[config.mk]
export PLATFORM = asap7
export DESIGN_NAME = pipeline_ctrl
export DESIGN_NICKNAME = d
export VERILOG_FILES = /design/src/rtl/rv32i_pkg.sv /design/src/rtl/sat_counter.sv /design/src/rtl/pipeline_ctrl.sv
export SDC_FILE = /design/constraint.sdc
export NUM_CORES = 1
export LEC_CHECK = 0
export BUFFER_PORTS_ARGS = -buffer_cell BUFx3_ASAP7_75t_R
export CORE_AREA = 1 1 16.1 11.8
export CORNER = BC
export CTS_BUF_LIST = BUFx8_ASAP7_75t_R
export CTS_CLUSTER_SIZE = 40
export DETAILED_ROUTE_END_ITERATION = 12
export DIE_AREA = 0 0 17.1 12.8
export SLEW_MARGIN = 0
export SYNTH_ARGS = -nofsm -noshare
export SYNTH_HDL_FRONTEND = slang
export SYNTH_SLANG_ARGS = --single-unit
[constraint.sdc]
# times in ps, capacitances in fF
create_clock -name clk -period 224 [get_ports clk]
set_input_delay 33.6 -clock clk [delete_from_list [all_inputs] [get_ports clk]]
set_output_delay 33.6 -clock clk [all_outputs]
set_load 2 [all_outputs]
[src/rtl/rv32i_pkg.sv]
// Shared types for the rv32i core: pipeline controller state encoding.
package rv32i_pkg;

    typedef enum logic [2:0] {
        PC_RUN,
        PC_MEM_WAIT,
        PC_FLUSH,
        PC_DRAIN,
        PC_HALTED
    } pctrl_state_t;

    localparam int REG_ADDR_W = 5;

endpackage

[src/rtl/sat_counter.sv]
// Saturating up-counter with synchronous clear; holds at all-ones instead of wrapping.
module sat_counter #(
    parameter int W = 32
) (
    input  logic         clk,
    input  logic         clr,
    input  logic         en,
    output logic [W-1:0] q
);

    always_ff @(posedge clk) begin
        if (clr) begin
            q <= '0;
        end else if (en && (q != '1)) begin
            q <= q + 1'b1;
        end
    end

endmodule

[src/rtl/pipeline_ctrl.sv]
// Hazard/sequencing controller for the F/D/X core: stall, flush, forward, halt and perf counters.
// Outputs are combinational from state and this cycle's inputs so forwarding and stalls act with zero latency.
module pipeline_ctrl
    import rv32i_pkg::*;
#(
    parameter int FLUSH_CYCLES = 1,
    parameter int CNT_W        = 32
) (
    input  logic                  clk,
    input  logic                  rst,
    input  logic                  d_valid,
    input  logic [REG_ADDR_W-1:0] d_rs1,
    input  logic [REG_ADDR_W-1:0] d_rs2,
    input  logic                  d_use_rs1,
    input  logic                  d_use_rs2,
    input  logic                  d_system,
    input  logic                  x_valid,
    input  logic [REG_ADDR_W-1:0] x_rd,
    input  logic                  x_reg_write,
    input  logic                  x_mem_read,
    input  logic                  x_mem_op,
    input  logic                  dmem_ready,
    input  logic                  x_redirect,
    output logic                  f_stall,
    output logic                  d_stall,
    output logic                  d_bubble,
    output logic                  fd_flush,
    output logic                  fwd_rs1,
    output logic                  fwd_rs2,
    output logic                  halted,
    output logic [CNT_W-1:0]      stall_cnt,
    output logic [CNT_W-1:0]      flush_cnt
);

    localparam int CW = (FLUSH_CYCLES > 1) ? $clog2(FLUSH_CYCLES) : 1;
    localparam logic [CW-1:0] FLUSH_RELOAD = CW'(FLUSH_CYCLES - 1);

    pctrl_state_t  state, state_n;
    logic [CW-1:0] count, count_n;
    logic          hit_rs1, hit_rs2;
    logic          mem_wait;

    assign hit_rs1 = x_valid && x_reg_write && (x_rd == d_rs1) && (d_rs1 != '0) && d_use_rs1 && d_valid;
    assign hit_rs2 = x_valid && x_reg_write && (x_rd == d_rs2) && (d_rs2 != '0) && d_use_rs2 && d_valid;
    assign mem_wait = x_valid && x_mem_op && !dmem_ready;

    always_ff @(posedge clk) begin
        if (rst) begin
            state <= PC_RUN;
            count <= '0;
        end else begin
            state <= state_n;
            count <= count_n;
        end
    end

    always_comb begin
        state_n  = state;
        count_n  = count;
        f_stall  = 1'b0;
        d_stall  = 1'b0;
        d_bubble = 1'b0;
        fd_flush = 1'b0;
        halted   = 1'b0;
        fwd_rs1  = 1'b0;
        fwd_rs2  = 1'b0;
        if (!rst) begin
            unique case (state)
                // MEM_WAIT with dmem_ready falls through to the ordinary RUN rules in the same cycle.
                PC_RUN, PC_MEM_WAIT: begin
                    if (mem_wait) begin
                        f_stall = 1'b1;
                        d_stall = 1'b1;
                        state_n = PC_MEM_WAIT;
                    end else if (x_redirect) begin
                        fd_flush = 1'b1;
                        d_bubble = 1'b1;
                        if (FLUSH_CYCLES > 1) begin
                            state_n = PC_FLUSH;
                            count_n = FLUSH_RELOAD;
                        end else begin
                            state_n = PC_RUN;
                        end
                    end else if (d_system && d_valid) begin
                        f_stall  = 1'b1;
                        d_bubble = 1'b1;
                        state_n  = PC_DRAIN;
                    end else begin
                        state_n = PC_RUN;
                    end
                end
                PC_FLUSH: begin
                    fd_flush = 1'b1;
                    d_bubble = 1'b1;
                    if (x_redirect) begin
                        count_n = FLUSH_RELOAD;
                    end else begin
                        count_n = count - 1'b1;
                        if (count <= CW'(1)) begin
                            state_n = PC_RUN;
                        end
                    end
                end
                // An older branch still in X outranks the pending halt.
                PC_DRAIN: begin
                    if (x_redirect) begin
                        fd_flush = 1'b1;
                        d_bubble = 1'b1;
                        if (FLUSH_CYCLES > 1) begin
                            state_n = PC_FLUSH;
                            count_n = FLUSH_RELOAD;
                        end else begin
                            state_n = PC_RUN;
                        end
                    end else begin
                        f_stall  = 1'b1;
                        d_bubble = 1'b1;
                        if (!x_valid || (x_mem_op && dmem_ready)) begin
                            state_n = PC_HALTED;
                        end
                    end
                end
                PC_HALTED: begin
                    halted   = 1'b1;
                    f_stall  = 1'b1;
                    d_stall  = 1'b1;
                    d_bubble = 1'b1;
                end
                default: begin
                    state_n = PC_RUN;
                end
            endcase
            fwd_rs1 = hit_rs1 && !d_bubble && (state != PC_HALTED);
            fwd_rs2 = hit_rs2 && !d_bubble && (state != PC_HALTED);
        end
    end

    sat_counter #(.W(CNT_W)) u_stall_cnt (
        .clk (clk),
        .clr (rst),
        .en  (f_stall),
        .q   (stall_cnt)
    );

    sat_counter #(.W(CNT_W)) u_flush_cnt (
        .clk (clk),
        .clr (rst),
        .en  (fd_flush),
        .q   (flush_cnt)
    );

endmodule

[asap7_excerpts/config.mk]
# Some lines of asap7/config.mk
# A value set with ?= is a default, which the design's own settings replace.
export DONT_USE_CELLS          = *x1p*_ASAP7* *xp*_ASAP7*
export DONT_USE_CELLS          += SDF* ICG*
export IO_PLACER_H             ?= M4
export IO_PLACER_V             ?= M5
export PLACE_DENSITY ?= 0.60
export MIN_ROUTING_LAYER       ?= M2
export MIN_CLK_ROUTING_LAYER   ?= M4
export MAX_ROUTING_LAYER       ?= M7
[asap7_excerpts/tech.lef]
# Some lines of asap7/lef/asap7_tech_1x_201209.lef
LAYER M2
  TYPE ROUTING ;
  DIRECTION HORIZONTAL ;
  WIDTH 0.018 ;
  PITCH 0.045 0.036 ;
END M2
LAYER M3
  TYPE ROUTING ;
  DIRECTION VERTICAL ;
  PITCH 0.036 ;
  WIDTH 0.018 ;
END M3
LAYER M4
  TYPE ROUTING ;
  DIRECTION HORIZONTAL ;
  PITCH 0.048 ;
  WIDTH 0.024 ;
END M4
LAYER M5
  TYPE ROUTING ;
  DIRECTION VERTICAL ;
  PITCH 0.048 ;
  WIDTH 0.024 ;
END M5
LAYER M6
  TYPE ROUTING ;
  DIRECTION HORIZONTAL ;
  PITCH 0.064 ;
  WIDTH 0.032 ;
END M6
LAYER M7
  TYPE ROUTING ;
  DIRECTION VERTICAL ;
  PITCH 0.064 ;
  WIDTH 0.032 ;
  TYPE ROUTING ;
  DIRECTION VERTICAL ;
END M7
# Some lines of asap7/lef/asap7sc7p5t_28_R_1x_220121a.lef
SITE asap7sc7p5t
  CLASS CORE ;
  SIZE 0.054 BY 0.270 ;
END asap7sc7p5t
[asap7_excerpts/setRC.tcl]
# Some lines of asap7/setRC.tcl
# kohm/um and fF/um, for estimates until the routed wires are extracted.
set_layer_rc -layer M2 -resistance 4.62311E-02 -capacitance 1.84542E-01
set_layer_rc -layer M3 -resistance 3.63251E-02 -capacitance 1.53955E-01
set_layer_rc -layer M4 -resistance 2.03083E-02 -capacitance 1.89434E-01
set_layer_rc -layer M5 -resistance 1.93005E-02 -capacitance 1.71593E-01
set_layer_rc -layer M6 -resistance 1.18619E-02 -capacitance 1.76146E-01
set_layer_rc -layer M7 -resistance 1.25311E-02 -capacitance 1.47030E-01
set_wire_rc -signal -resistance 3.23151E-02 -capacitance 1.73323E-01
set_wire_rc -clock -resistance 5.13971E-02 -capacitance 1.44549E-01
[asap7_excerpts/cells.lib]
/* An excerpt, not the whole library; the values are those that the flow read. It holds, for a
   selection of cell families, the type with the most total area after synthesis (run 1). It also
   covers part of the worst setup path after layout (run 1). Some of that path's arcs have their
   delay table, with only the index points near the path's slews and loads. Units and nominal
   conditions, the same in each file, are given once. Everything else is left out. */
/* asap7/lib/NLDM/asap7sc7p5t_INVBUF_RVT_FF_nldm_220122.lib.gz */
library (asap7sc7p5t_INVBUF_RVT_FF_nldm_211120) {
  delay_model : table_lookup;
  capacitive_load_unit (1,ff);
  leakage_power_unit : "1pW";
  time_unit : "1ps";
  voltage_unit : "1V";
  nom_temperature : 0;
  nom_voltage : 0.77;
  operating_conditions (PVT_0P77V_0C) {
    process : 1;
    temperature : 0;
    voltage : 0.77;
  }
  lu_table_template (delay_template_7x7_x1) {
    variable_1 : input_net_transition;
    variable_2 : total_output_net_capacitance;
  }
  cell (BUFx3_ASAP7_75t_R) {
    area : 0.08748;
    pin (Y) {
      direction : output;
      function : "A";
      max_capacitance : 92.16;
      timing () {
        related_pin : "A";
        timing_sense : positive_unate;
        timing_type : combinational;
        cell_fall (delay_template_7x7_x1) {
          index_1 ("5, 10");
          index_2 ("1.44, 2.88, 5.76");
          values ( \
            "12.1753, 13.7857, 16.5021", \
            "13.7892, 15.4008, 18.1104" \
          );
        }
      }
    }
    pin (A) {
      direction : input;
      capacitance : 0.693513;
    }
  }
  cell (INVx1_ASAP7_75t_R) {
    area : 0.04374;
    leakage_power () {
      value : 32.6162;
    }
    pin (Y) {
      direction : output;
      function : "!A";
      max_capacitance : 46.08;
    }
    pin (A) {
      direction : input;
      capacitance : 0.683716;
    }
  }
}
/* asap7/lib/NLDM/asap7sc7p5t_SIMPLE_RVT_FF_nldm_211120.lib.gz */
library (asap7sc7p5t_SIMPLE_RVT_FF_nldm_250407) {
  lu_table_template (delay_template_7x7) {
    variable_1 : input_net_transition;
    variable_2 : total_output_net_capacitance;
  }
  cell (AND2x2_ASAP7_75t_R) {
    area : 0.08748;
    pin (Y) {
      direction : output;
      function : "(A * B)";
      max_capacitance : 92.16;
      timing () {
        related_pin : "A";
        timing_sense : positive_unate;
        timing_type : combinational;
        cell_rise (delay_template_7x7) {
          index_1 ("5, 10, 20, 40");
          index_2 ("1.44, 2.88");
          values ( \
            "14.6598, 17.17", \
            "15.6383, 18.1461", \
            "17.3846, 19.9057", \
            "19.8962, 22.4671" \
          );
        }
      }
    }
    pin (A) {
      direction : input;
      capacitance : 0.565527;
    }
    pin (B) {
      direction : input;
      capacitance : 0.577011;
    }
  }
  cell (AND3x1_ASAP7_75t_R) {
    area : 0.08748;
    cell_leakage_power : 64.4823;
    leakage_power () {
      value : 64.4823;
    }
    pin (Y) {
      direction : output;
      function : "(A * B * C)";
      max_capacitance : 46.08;
      timing () {
        related_pin : "B";
        timing_sense : positive_unate;
        timing_type : combinational;
        cell_rise (delay_template_7x7) {
          index_1 ("10, 20");
          index_2 ("0.72, 1.44, 2.88");
          values ( \
            "17.7186, 20.3156, 24.7689", \
            "19.5793, 22.1907, 26.653" \
          );
        }
      }
    }
    pin (A) {
      direction : input;
      capacitance : 0.653322;
    }
    pin (B) {
      direction : input;
      capacitance : 0.612447;
    }
    pin (C) {
      direction : input;
      capacitance : 0.645417;
    }
  }
  cell (NAND2x2_ASAP7_75t_R) {
    area : 0.1458;
    pin (Y) {
      direction : output;
      function : "(!A) + (!B)";
      max_capacitance : 92.16;
      timing () {
        related_pin : "B";
        timing_sense : negative_unate;
        timing_type : combinational;
        cell_rise (delay_template_7x7) {
          index_1 ("5, 10");
          index_2 ("1.44, 2.88");
          values ( \
            "6.34255, 8.44249", \
            "7.92297, 10.0419" \
          );
        }
      }
    }
    pin (A) {
      direction : input;
      capacitance : 2.09909;
    }
    pin (B) {
      direction : input;
      capacitance : 2.22176;
    }
  }
  cell (OR4x1_ASAP7_75t_R) {
    area : 0.10206;
    cell_leakage_power : 68.2901;
    leakage_power () {
      value : 68.2901;
    }
    pin (Y) {
      direction : output;
      function : "(A) + (B) + (C) + (D)";
      max_capacitance : 46.08;
    }
    pin (A) {
      direction : input;
      capacitance : 0.65693;
    }
    pin (B) {
      direction : input;
      capacitance : 0.613645;
    }
    pin (C) {
      direction : input;
      capacitance : 0.612334;
    }
    pin (D) {
      direction : input;
      capacitance : 0.630443;
    }
  }
  cell (XNOR2x2_ASAP7_75t_R) {
    area : 0.16038;
    cell_leakage_power : 154.365;
    leakage_power () {
      value : 154.365;
    }
    pin (Y) {
      direction : output;
      function : "(A * B) + (!A * !B)";
      max_capacitance : 92.16;
    }
    pin (A) {
      direction : input;
      capacitance : 1.08224;
    }
    pin (B) {
      direction : input;
      capacitance : 1.01434;
    }
  }
}
/* asap7/lib/NLDM/asap7sc7p5t_SEQ_RVT_FF_nldm_220123.lib */
library (asap7sc7p5t_SEQ_RVT_FF_nldm_220123) {
  lu_table_template (delay_template_7x7) {
    variable_1 : input_net_transition;
    variable_2 : total_output_net_capacitance;
  }
  cell (DFFHQNx1_ASAP7_75t_R) {
    area : 0.2916;
    leakage_power () {
      value : 150.698;
    }
    pin (QN) {
      direction : output;
      function : "IQN";
      max_capacitance : 46.08;
      timing () {
        related_pin : "CLK";
        timing_sense : non_unate;
        timing_type : rising_edge;
        cell_fall (delay_template_7x7) {
          index_1 ("10, 20, 40");
          index_2 ("1.44, 2.88");
          values ( \
            "37.3171, 43.095", \
            "40.0331, 45.8049", \
            "43.9543, 49.7248" \
          );
        }
      }
    }
    pin (CLK) {
      direction : input;
      capacitance : 0.52201;
    }
    pin (D) {
      direction : input;
      capacitance : 0.62135;
    }
    ff (IQN,IQNN) {
      clocked_on : "CLK";
      next_state : "!D";
    }
  }
}
# Yosys cells after proc, flatten, opt, wreduce, memory -nomap -nowiden
# Cells that the tools add are included.
totals:
  ramBits: 0
  romBits: 0
  ff_bits: 67
  n_memories: 0
  latchBits: 0
  wordCells: 75
  input_bits: 27
op_classes:
  n_eq_ne: 11
  bitwise: 1
  shifts: 0
  n_addsub: 2
  n_mul: 0
  reduce_logical: 29
  div_mod_pow: 0
  order_cmp: 0
  muxes: 29
op_table:
  columns: ["op", "count"]
  rows:
  - ["32-bit by 1-bit adder with 32-bit output, second input constant", 2]
  - ["32-bit != test, second input constant", 2]
  - ["1-bit logical AND", 19]
  - ["1-bit two-way mux", 18]
  - ["3-bit case mux with 4 select lines", 1]
  - ["5-bit equality test", 2]
  - ["5-bit nonzero test", 2]
  - ["3-bit two-way mux", 3]
  - ["3-bit by 2-bit equality test with 1-bit output, second input constant", 2]
  - ["2-bit two-way mux", 3]
  - ["3-bit != test, second input constant", 2]
  - ["1-bit case mux with 3 select lines", 2]
  - ["1-bit case mux with 2 select lines", 2]
  - ["3-bit by 1-bit equality test with 1-bit output, second input constant", 1]
  - ["3-bit equality test, second input constant", 1]
  - ["1-bit zero test", 3]
  - ["3-bit zero test", 1]
  - ["3-bit AND reduction", 1]
  - ["3-bit OR reduction", 1]
  - ["2-bit != test, second input constant", 1]
  - ["2-bit OR reduction", 1]
  - ["1-bit logical OR", 1]
  - ["1-bit NOT", 1]

# Longest topological paths before layout
# Gate-level depths: netlist (run 1).
depth:
  ltp_word: 10
  mapped_depth: 8
  ltp_nobuf: 7

# Modules after synthesis
# From an unflattened synthesis (run 1), not the netlist that was laid out.
unflattened:
  hier_cells: 472
  hier_area_um2: 57.941
modules_own_cells:
  columns: ["mod", "n_inst", "cells_per_inst", "area_each_um2"]
  rows:
  - ["sat_counter at u_stall_cnt", 1, 210, 26.011]
  - ["sat_counter at u_flush_cnt", 1, 198, 24.903]
  - ["pipeline_ctrl", 1, 64, 7.028]

# Worst setup path before layout (run 1)
# No wires, ideal clock.
synth_path:
  path_kind: "register to register"
  startpoint: "reg u_flush_cnt.q[11]"
  endpoint: "reg u_flush_cnt.q[22]"
  t_required_ps: 208.8
  setup_slack_ps: -23.7
  period_less_slack_ps: 247.7
  stages_incl_launch_ff: 7
  t_arrival_ps: 232.5
  path_cell_list: "DFFHQNx1 OR5x2 OR4x1 OR4x1 OR4x2 OAI21x1 AND3x2"
synth_via:
  elab_chain_cells: 2
  word_cells_on_any_way: 3
  classes_between: "add/sub: 1; eq/ne: 1; reduce/logical: 1"
synth_rtl:
  columns: ["item", "line_no", "rtl"]
  rows:
  - ["start: declaration", "sat_counter.sv:8", "output logic [W-1:0] q"]
  - ["start signal: assignment", "sat_counter.sv:15", "q <= q + 1'b1;"]
  - ["branches (longest 2 deep; another with 32-bit by 1-bit adder with 32-bit output)", null, null]
# Parallel ways; which one is timed is not known.
# A chain may end at the register's enable or synchronous reset.

# Final worst setup path (run 1)
layout_path:
  startpoint: "reg state[1]"
  endpoint: "out fwd_rs1"
layout_via:
  elab_chain_cells: 8
  word_cells_on_any_way: 14
  classes_between: "eq/ne: 5; mux: 3; reduce/logical: 6"
layout_rtl:
  columns: ["item", "line_no", "rtl"]
  rows:
  - ["start: declaration", "pipeline_ctrl.sv:38", "pctrl_state_t state, state_n;"]
  - ["start signal: assignment", "pipeline_ctrl.sv:52", "state <= state_n;"]
  - ["3-bit by 2-bit equality test with 1-bit output, or another cell as far along", "pipeline_ctrl.sv:68", "unique case (state)"]
  - ["3-bit OR reduction (no line) or 2-bit OR reduction (tied branches)", null, null]
  - ["1-bit case mux with 2 select lines", "pipeline_ctrl.sv:68", null]
  - ["1-bit two-way mux", "pipeline_ctrl.sv:67", "if (!rst) begin"]
  - ["1-bit zero test", "pipeline_ctrl.sv:133", "fwd_rs1 = hit_rs1 && !d_bubble && (state != PC_HALTED);"]
  - ["1-bit logical AND", "pipeline_ctrl.sv:133", null]
  - ["1-bit logical AND *", "pipeline_ctrl.sv:133", null]
  - ["1-bit two-way mux *", "pipeline_ctrl.sv:67", null]
  - ["end: declaration", "pipeline_ctrl.sv:28", "output logic fwd_rs1,"]
# Every way passes the cells marked *; elsewhere a longest branch is shown, timed or not. The select of a mux whose other input is x is not followed.

# The excerpt's cells in the synthesized netlist (run 1)
synth_cells_by_type:
  columns: ["lib_cell", "count", "area_um2"]
  rows:
  - ["DFFHQNx1", 67, 19.537]
  - ["XNOR2x2", 21, 3.368]
  - ["INVx1", 76, 3.324]
  - ["AND3x1", 37, 3.237]
  - ["OR4x1", 30, 3.062]
  - ["AND2x2", 22, 1.925]
  - ["BUFx3", 3, 0.262]
  - ["types not in the excerpt (24)", 193, 19.873]
  - ["all cells", 449, 54.588]

# Worst setup path after layout (run 1), arc by arc
# Loads are pin plus wire capacitance. Wire resistance can move a delay away from a plain table lookup.
layout_path_start:
  path_kind: "register to output"
  launch_clock_arrival_ps: 39.9
layout_path_arcs:
  columns: ["lib_cell", "arc", "edges", "wire_delay_in_ps", "input_transition_ps", "output_load_fF", "cell_delay_ps", "t_out_ps"]
  rows:
  - ["DFFHQNx1", "CLK to QN", "rise to fall", 0.0, 11.4, 2.27, 40.9, 80.8]
  - ["AND2x2", "B to Y", "fall to fall", 0.2, 22.1, 1.69, 19.6, 100.6]
  - ["BUFx3", "A to Y", "fall to fall", 0.2, 8.2, 3.02, 14.9, 115.6]
  - ["NAND2x2", "B to Y", "fall to rise", 0.2, 8.5, 2.05, 8.3, 124.1]
  - ["AND2x2", "A to Y", "rise to rise", 0.2, 13.1, 2.20, 17.4, 141.7]
  - ["AND5x1", "E to Y", "rise to rise", 0.2, 10.8, 1.58, 32.4, 174.3]
  - ["AND3x1", "B to Y", "rise to rise", 0.2, 16.9, 0.90, 19.6, 194.1]
  - ["BUFx3", "A to Y", "rise to rise", 0.1, 10.2, 2.19, 14.0, 208.2]
layout_capture:
  t_arrival_ps: 208.4
  t_required_ps: 190.4
  setup_slack_ps: -18.0

==> flow_summary.yaml, run 1 <==
run_status:
  outcome: "finished, violations left"
  violations: "negative setup slack"
clocking:
  cts_buffers: 9
  clock_latency_ps: 41
  cts-root-buf: "BUFx8"
  cts_max_path_buffers: 2
  clock_sinks: 67
  clk_pin_slew_ps: 11
  cts_tree: "built"
  htreeDepth: 3
pwr:
  power_density_nw_per_um2: 12200
  internal-power_mw: 0.737
  total_power_mw: 0.953
  p_seq_frac: 0.479
  p_leak_nw: 62.1
  peakVddDrop_mv: 4.86
  clock_power_share: 0.413
  combPwrFrac: 0.107
  swShare: 0.226
  p_sw_mw: 0.216
global_route:
  grt_pass1_wl_um: 2150
  grt_max_degree: 37
  globalRoute.totalOverflow: 0
  grt_use_total: 0.0750
  grt_pass1_vias: 4591
yosys:
  synth.top_cell.area_share: 0.358
  synth.distinct_cells: 31
  async_reset_ff_frac: 0
  avgSynthCellArea_um2: 0.122
  ys_warn_count: 1
  syn_nets: 476
  synth.area.top_cells: "DFFHQNx1 36%, XNOR2x2 6.2%, INVx1 6.1%"
  syn_inst: 449
  netlist_area_um2: 54.6
  synth_top_area_cell: "DFFHQNx1"
  yosysSeqAreaShare: 0.358
  ys.flop_type: "DFFHQNx1"
  ys_seq_elements: 67
layout:
  drive_gt1_frac: 0.487
  area_growth_pct: 42.6
  finish.utilization: 0.491
  final_net_count: 680
  final_common_cell: "BUFx3"
  fin_cells: 735
  nFillCells: 868
  design_area_um2: 77.9
  antenna_cells: 0
  mostFrequentLayoutCells: "199 x BUFx3, 77 x INVx1, 67 x DFFHQNx1, 33 x AND3x1, 29 x OR4x1"
routing:
  drtAntennaViolNets: 0
  drt_iter0_drc: 91
  drt_wl_total_um: 1330
  wl_per_cell_um: 1.80
  firstDrtPassIters: 3
  dr_wl_m3_um: 562
  dr_wl_m4_um: 132
  via_per_inst: 6.51
  drt-m2-wl_um: 600
  drc: 0
  dr_total_vias: 4783
sta:
  holdWs_ps: 20.3
  rsz0062_at_grt: "true"
  finalHoldViolations: 0
  max_freq_mhz: 4130
  period_minus_slack_ps: 242
  fin_worst_skew_ps: 2.38
  finalSetupViolCount: 13
  tns_ps: -72.2
  slew_headroom: 0.728
  drv_slew: 0
  worst_pin_slew_ps: 87.0
  setup_ws_ps: -18.0
  finalCritPeriodShare: 1.08
setup_path:
  crit_type: "reg2out"
  crit_family: "simple AND/OR/NAND/NOR gates"
  required_ps: 190
  r2r_start: "state[1]$_SDFFE_PP0P_"
  crit_chain: "AND2x2 -> BUFx3 -> NAND2x2 -> AND2x2 -> AND5x1 -> AND3x1 -> BUFx3"
  worstSetupStartpoint: "state[1]$_SDFFE_PP0P_"
  crit_path_start_kind: "register"
  cp-endpoint: "fwd_rs1"
  worstRegToRegCells: 9
  worstReg2RegEnd: "u_stall_cnt.q[3]$_SDFFE_PP0P_"
  crit_buf_inv: 2
  r2r_slack_ps: -8
  arrival_ps: 208
  worst_path_max_delay_cell: "DFFHQNx1"
  cp-end-kind: "output pin"
  cp.depth: 7
  crit_fanout: 3
  slowest_delay_ps: 41
place:
  place_area_um2: 73.3
  place_congestion: 0.559
  dpl_worst_slack_ps: -7.56
  port_buffers: 96
  placed_cells: 703
  dp_hpwl_um: 1040
die:
  core_area_um2: 159
  rows: 39
  ios: 98
  die_h_um: 12.8
  die-area_um2: 219
  start_util: 0.344
  die_x_um: 17.1
flow_run:
  max_cap_violations: 0
worst_hold_path:
  hp-class: "in2reg"
[worst min path at each step]
stage / start / end / slack (ps) / cells after the start
2_1_floorplan: u_stall_cnt.q[31]$_SDFFE_PP0P_ / u_stall_cnt.q[31]$_SDFFE_PP0P_ / 37 / 1
3_3_place_gp: u_flush_cnt.q[31]$_SDFFE_PP0P_ / u_flush_cnt.q[31]$_SDFFE_PP0P_ / 39 / 1
3_5_place_dp: u_flush_cnt.q[31]$_SDFFE_PP0P_ / u_flush_cnt.q[31]$_SDFFE_PP0P_ / 41 / 1
4_1_cts: x_redirect / state[2]$_SDFFE_PP0P_ / 18 / 3
5_1_grt: x_redirect / state[2]$_SDFFE_PP0P_ / 20 / 3
6_report: x_redirect / state[2]$_SDFFE_PP0P_ / 20 / 3
[per-layer routing]
| layer | up-vias | global-route usage | share of wire |
|---|---|---|---|
| M7 | - | 0 | 0 |
| M6 | 0 | 0 | 0 |
| M5 | 0 | 0.0199 | 0.024 |
| M4 | 55 | 0.0352 | 0.10 |
| M3 | 253 | 0.132 | 0.42 |
| M2 | 2519 | 0.181 | 0.45 |
| M1 | 1956 | - | - |
[worst min-delay path, cell delays in order]
cell	delay [ps]
BUFx3	13
OR5x1	18
AOI21x1	7
[sequential cells by signal (all words and copies together) (netlist names)]
register       count
state              3
u_stall_cnt.q     32
u_flush_cnt.q     32
[power groups by stage]
stage / combinational (mW) / sequential, mW / clock (mW)
after floorplan: 0.0529 / 0.472 / 0
after global placement: 0.0892 / 0.471 / 0
after detailed placement: 0.0900 / 0.471 / 0
after CTS: 0.0964 / 0.457 / 0.400
after global routing: 0.106 / 0.457 / 0.413
final: 0.102 / 0.457 / 0.394
[cell usage after synthesis (2+ instances only)]
| cell | count |
|---|---|
| NOR3x1 | 7 |
| OA21x2 | 9 |
| OA211x2 | 10 |
| OR3x1 | 19 |
| NOR2x1 | 15 |
| OR3x4 | 2 |
| AND4x1 | 3 |
| AOI21x1 | 11 |
| XNOR2x2 | 21 |
| OR5x1 | 16 |
| BUFx2 | 14 |
| INVx1 | 76 |
| BUFx3 | 3 |
| AO21x1 | 18 |
| AND3x2 | 2 |
| NAND2x1 | 19 |
| OR2x2 | 11 |
| AND3x1 | 37 |
| AND5x1 | 6 |
| AND2x2 | 22 |
| OAI21x1 | 21 |
| DFFHQNx1 | 67 |
| AOI211x1 | 3 |
| OR4x1 | 30 |
[cell type report]
cell class	instances	area [um^2]	area share
inverters	77	3.41	0.0438
flip-flops and latches	67	19.5	0.251
well taps	78	2.27	0.0292
clock buffers	11	1.92	0.0247
multi-input cells	287	31.3	0.402
clock inverters	4	0.219	0.00281
repair buffers	211	19.2	0.246
[kinds of logic (layout without fill, tap and decap cells)]
family	after synthesis	count (layout)	synth area share
XOR/XNOR	21	21	0.0617
AO/OA/AOI/OAI	74	74	0.150
flip-flops	67	67	0.358
AND/OR/NAND/NOR	192	192	0.342
buffers and inverters	95	303	0.0881
[what timing repair did]
item | 4_1_cts | 5_1_grt
gates cloned | 0 | 0
endpoints found under the setup margin | 8 | 29
endpoints found under the hold margin | 0 | 0
pin swaps | 13 | 24
resized for setup | 10 | 11
setup buffers | 9 | 8
hold buffers | 0 | 0
Power figures use the tool's default switching activity.
==> run 2, diff against run 1 <==
--- a/config.mk
+++ b/config.mk
@@ -6,12 +6,13 @@
 export NUM_CORES = 1
 export LEC_CHECK = 0
 export BUFFER_PORTS_ARGS = -buffer_cell BUFx3_ASAP7_75t_R
-export CORE_AREA = 1 1 16.1 11.8
+export CORE_AREA = 1 1 15.1 11.1
 export CORNER = BC
 export CTS_BUF_LIST = BUFx8_ASAP7_75t_R
 export CTS_CLUSTER_SIZE = 40
 export DETAILED_ROUTE_END_ITERATION = 12
-export DIE_AREA = 0 0 17.1 12.8
+export DIE_AREA = 0 0 16.1 12.1
+export REMOVE_ABC_BUFFERS = 1
 export SLEW_MARGIN = 0
 export SYNTH_ARGS = -nofsm -noshare
 export SYNTH_HDL_FRONTEND = slang
==> run 2 against run 1 <==
- the run still ends with negative setup slack unresolved
- register-to-register slack improved by 4 ps
- global-route usage increased by 0.49 points
- sequential power about the same
- cell area increased by 0.60%
- critical path type unchanged
- largest power group unchanged
- via count about the same
==> flow_summary.yaml, run 2 (synthesis results as in run 1) <==
clocking:
  cts_hold_buf: 0
  cts-root-buf: "BUFx8"
  clock_latency_ps: 41
  cts_tree: "built"
  clk_pin_slew_ps: 12
  cts_buffers: 9
  cts_max_path_buffers: 2
  clock_sinks: 67
  htreeDepth: 3
sta:
  worst_pin_slew_ps: 89.5
  finalHoldViolations: 0
  drv_slew: 0
  rsz0062_at_grt: "true"
  finalSetupViolCount: 5
  setup_ws_ps: -15.2
  finalCritPeriodShare: 1.07
  period_minus_slack_ps: 239
  slew_headroom: 0.720
  max_freq_mhz: 4180
  fin_worst_skew_ps: 2.42
layout:
  final_common_cell: "BUFx3"
  drive_gt1_frac: 0.485
  area_growth_pct: 43.5
  finish.utilization: 0.558
  top_regs: "u_flush_cnt.q x32, u_stall_cnt.q x32, state x3"
  final_net_count: 682
  mostFrequentLayoutCells: "199 x BUFx3, 77 x INVx1, 66 x DFFHQNx1, 33 x AND3x1, 30 x OR4x1"
  design_area_um2: 78.3
  antenna_cells: 0
global_route:
  grt_pass1_vias: 4569
  grt_max_degree: 37
  grt_use_total: 0.0798
  globalRoute.totalOverflow: 0
  grt_pass1_wl_um: 2080
die:
  start_util: 0.389
  die-area_um2: 195
  die_x_um: 16.1
  ios: 98
  core_area_um2: 140
  die_h_um: 12.1
  rows: 37
routing:
  drt_iter0_drc: 80
  drc: 0
  dr_total_vias: 4784
  firstDrtPassIters: 3
  via_per_inst: 6.52
  drtAntennaViolNets: 0
  wl_per_cell_um: 1.74
  drt_wl_total_um: 1280
run_status:
  outcome: "finished, violations left"
  violations: "negative setup slack"
place:
  port_buffers: 96
  place_area_um2: 72.5
  place_congestion: 0.562
  dp_hpwl_um: 990
  dpl_worst_slack_ps: -15.2
setup_path:
  worst_path_max_delay_cell: "DFFHQNx1"
  cp-end-kind: "output pin"
  required_ps: 190
  crit_type: "reg2out"
  crit_chain: "INVx1 -> BUFx3 -> AND3x1 -> AOI211x1 -> AND5x2 -> AND3x1 -> BUFx3"
  slowest_delay_ps: 42
  crit_fanout: 4
  arrival_ps: 206
  crit_path_start_kind: "register"
pwr:
  total_power_mw: 0.986
  peakVddDrop_mv: 4.17
  power_density_nw_per_um2: 12600
  p_leak_nw: 62.9
worst_hold_path:
  hp-class: "in2reg"
flow_run:
  max_cap_violations: 0
==> run 2: layout make-up <==
type                       count  area, um^2
fill                         719        61.9
multi-input combinational    287        31.4
sequential                    67        19.6
timing repair buffer         213        19.4
inverter                      77        3.38
tap                           74        2.16
clock buffer                  12        2.10
clock inverter                 4       0.292
==> run 2: worst paths after layout <==
path | cells past startpoint | slack, ps | end | start
min | 3 | 20 | state[2]$_SDFFE_PP0P_ | x_redirect
max reg2reg | 12 | -4 | u_stall_cnt.q[12]$_SDFFE_PP0P_ | state[1]$_SDFFE_PP0P_
min reg2reg | 1 | 40 | u_flush_cnt.q[31]$_SDFFE_PP0P_ | u_flush_cnt.q[31]$_SDFFE_PP0P_
max | 7 | -15 | fwd_rs1 | state[2]$_SDFFE_PP0P_
==> run 2: power by group <==
part	total, mW	internal, mW	switching, mW
Combinational	0.103	0.0565	0.0465
Clock	0.427	0.250	0.177
Sequential	0.456	0.455	0.00130
Total	0.986	0.761	0.225
==> run 2: per-layer routing <==
metal,vias to the layer above,routed length [um],global-route usage
M5,0,50,0.0230
M7,-,0,0
M1,1962,-,-
M2,2487,561,0.196
M3,262,568,0.146
M4,73,95,0.0264
M6,0,0,0
==> run 2: per-stage QoR <==
| step | instances | hold slack [ps] | TNS (ps) |
|---|---|---|---|
| global route | 734 | 18.7 | -96.0 |
| global placement | 696 | 39.4 | -98.9 |
| floorplan | 431 | 28.3 | -3951 |
| finish | 734 | 19.7 | -48.7 |
| CTS | 724 | 18.9 | -49.5 |
| detailed placement | 696 | 39.7 | -130 |
==> run 2: critical path, delay by kind of cell (launching register included) <==
| family | cells | cell delay, ps |
|---|---|---|
| AO/OA/AOI/OAI | 1 | 15 |
| buffers and inverters | 3 | 41 |
| flip-flops | 1 | 42 |
| AND/OR/NAND/NOR | 3 | 65 |
==> run 2: what timing repair did <==
item                                   CTS  global route
gates cloned                             0             0
setup buffers                           12            10
setup endpoints to repair               16            28
pin swaps                               12            15
gates resized for setup                 15             6
endpoints found under the hold margin    0             0
==> run 3, diff against run 2 <==
--- a/config.mk
+++ b/config.mk
@@ -5,13 +5,15 @@
 export SDC_FILE = /design/constraint.sdc
 export NUM_CORES = 1
 export LEC_CHECK = 0
+export ABC_AREA = 1
 export BUFFER_PORTS_ARGS = -buffer_cell BUFx3_ASAP7_75t_R
-export CORE_AREA = 1 1 15.1 11.1
+export CORE_AREA = 1 1 17.7 13
 export CORNER = BC
 export CTS_BUF_LIST = BUFx8_ASAP7_75t_R
 export CTS_CLUSTER_SIZE = 40
 export DETAILED_ROUTE_END_ITERATION = 12
-export DIE_AREA = 0 0 16.1 12.1
+export DIE_AREA = 0 0 18.7 14
+export HOLD_SLACK_MARGIN = 15.0
 export REMOVE_ABC_BUFFERS = 1
 export SLEW_MARGIN = 0
 export SYNTH_ARGS = -nofsm -noshare
==> run 3 against run 2 <==
- the flow now finishes without violations
- global-route usage increased by 0.28 points
- largest cell class unchanged
- non-clock buffer count down 53
- sequential power increased by 0.9%
- synthesized cell count increased by 53%
- clock power up 1%
- clock skew grew 0.40 ps
- sequential cell count unchanged
==> flow_summary.yaml, run 3 <==
clocking:
  clock_sinks: 67
  clock_latency_ps: 41
  clk_pin_slew_ps: 12
  cts-root-buf: "BUFx8"
  cts_tree: "built"
  htreeDepth: 3
  cts_max_path_buffers: 2
  cts_buffers: 9
  cts_hold_buf: 0
layout:
  drive_gt1_frac: 0.306
  area_growth_pct: 22.6
  final_net_count: 863
  finish.utilization: 0.478
  design_area_um2: 94.5
  top_regs: "u_flush_cnt.q x32, u_stall_cnt.q x32, state x3"
  final_common_cell: "BUFx3"
  antenna_cells: 0
  mostFrequentLayoutCells: "155 x BUFx3, 131 x NOR2x1, 126 x NAND2x1, 96 x INVx1, 67 x AOI21x1"
die:
  core_area_um2: 198
  start_util: 0.390
  die-area_um2: 262
  rows: 44
  ios: 98
  die_h_um: 14
  die_x_um: 18.7
place:
  place_area_um2: 90.5
  place_congestion: 0.580
  port_buffers: 96
  dp_hpwl_um: 1410
sta:
  fin_worst_skew_ps: 2.82
  finalHoldViolations: 0
  worst_pin_slew_ps: 87.1
  drv_slew: 0
  finalSetupViolCount: 0
  period_minus_slack_ps: 223
  tns_ps: 0
  finalCritPeriodShare: 0.996
  max_freq_mhz: 4480
  slew_headroom: 0.728
  rsz0062_at_grt: "true"
setup_path:
  worstSetupStartpoint: "state[2]$_SDFFE_PP0P_"
  cp-end-kind: "output pin"
  r2r_start: "u_flush_cnt.q[18]$_SDFFE_PP0P_"
  crit_path_start_kind: "register"
  required_ps: 190
  crit_type: "reg2out"
  r2r_slack_ps: 7
  crit_fanout: 3
  arrival_ps: 190
routing:
  drtAntennaViolNets: 0
  dr_total_vias: 5935
  firstDrtPassIters: 3
  drt_iter0_drc: 73
  drt_wl_total_um: 1730
  wl_per_cell_um: 1.86
  via_per_inst: 6.39
  drc: 0
yosys:
  synth.distinct_cells: 28
  avgSynthCellArea_um2: 0.112
  async_reset_ff_frac: 0
  synth_top_area_cell: "DFFHQNx1"
  synthTopCellsByCount: "133 x NOR2x1, 129 x NAND2x1, 96 x INVx1"
  yosysSeqAreaShare: 0.253
  ys.flop_type: "DFFHQNx1"
  synth.top_cell.area_share: 0.253
  netlist_area_um2: 77.1
  synth.area.top_cells: "DFFHQNx1 25%, NOR2x1 15%, NAND2x1 15%"
  synth.most_common_cell: "NOR2x1"
  ys_seq_elements: 67
  ys_warn_count: 1
  syn_inst: 686
flow_run:
  max_cap_violations: 0
global_route:
  grt_pass1_wl_um: 2760
  grt_use_total: 0.0826
  globalRoute.totalOverflow: 0
  grt_pass1_vias: 5729
  grt_max_degree: 32
worst_hold_path:
  worstHoldStart: "dmem_ready"
  hp-class: "in2reg"
pwr:
  total_power_mw: 1.03
  p_leak_nw: 62.6
  power_density_nw_per_um2: 10900
  peakVddDrop_mv: 4.75
run_status:
  outcome: "finished, final reports clean"
-- run 3: changes by cell type in the layout (fill, tap and decap cells not counted), sizes merged, moves of 13 or more --
cell   before  now
OR5        17    0
BUF       225  172
NOR2       15  138
XNOR2      21    0
NAND3       1   14
AOI21      11   67
NAND2      19  133
OR4        31    2
AND3       39   11
OR3        21    0
XOR2        0   15
INV        81  103
-- run 3: repair_timing --
action                     in CTS  in global routing
gates cloned                    0                  0
pin swaps                       5                 13
resized for setup               6                 13
setup endpoints to repair       4                 22
setup buffers                   7                  3
-- run 3: final cells by class --
class	instances	area [um^2]
Clock buffer	12	2.10
Clock inverter	4	0.292
Fill cell	1095	103
Inverter	99	4.42
Multi-Input combinational cell	499	51.2
Sequential cell	67	19.6
Tap cell	88	2.57
Timing Repair Buffer	160	14.3
-- run 3: kinds of logic (layout without fill, tap and decap cells) --
family,after synthesis,in the layout,share of synthesized area
xor+xnor,15,15,0.0312
flops,67,67,0.253
compound gates,135,135,0.197
buf+inv,120,275,0.0876
simple gates,349,349,0.431
-- run 3: worst max-delay path, stage by stage (launching register included) --
cell	delay [ps]
DFFHQNx2	48
BUFx6f	17
NAND2x2	8
NOR2x1	10
OAI21x1	8
AND3x4	21
AND4x1	21
BUFx3	14
-- run 3: stage by stage --
stage               hold WS, ps  std cells  worst slack [ps]
finish                     19.1        929             0.815
global route               18.1        929             -5.60
detailed placement         40.0        903             -1.71
global placement           39.7        903              1.14
floorplan                  28.3        665              -115
CTS                        15.7        926             -1.11
-- run 3: path summary, 6_finish.rpt --
| kind | endpoint | depth (start not counted) |
|---|---|---|
| min reg2reg | u_stall_cnt.q[31]$_SDFFE_PP0P_ | 1 |
| min | state[0]$_SDFFE_PP0P_ | 3 |
| max | fwd_rs1 | 7 |
| max reg2reg | u_flush_cnt.q[1]$_SDFFE_PP0P_ | 9 |
-- run 3: power breakdown --
part / switching (mW) / leakage, nW / internal [mW] / total, mW
Clock: 0.183 / 2.02 / 0.249 / 0.432
Sequential: 0.00335 / 11.2 / 0.456 / 0.460
Combinational: 0.0839 / 49.4 / 0.0574 / 0.141
Total: 0.270 / 62.6 / 0.763 / 1.03
-- run 3: metal layers --
metal / wire length [um] / track usage / up-vias
M1: - / - / 2446
M2: 819 / 0.213 / 3157
M3: 733 / 0.146 / 278
M4: 138 / 0.0280 / 54
M5: 40 / 0.0163 / 0
M6: 0 / 0 / 0
M7: 0 / 0 / -
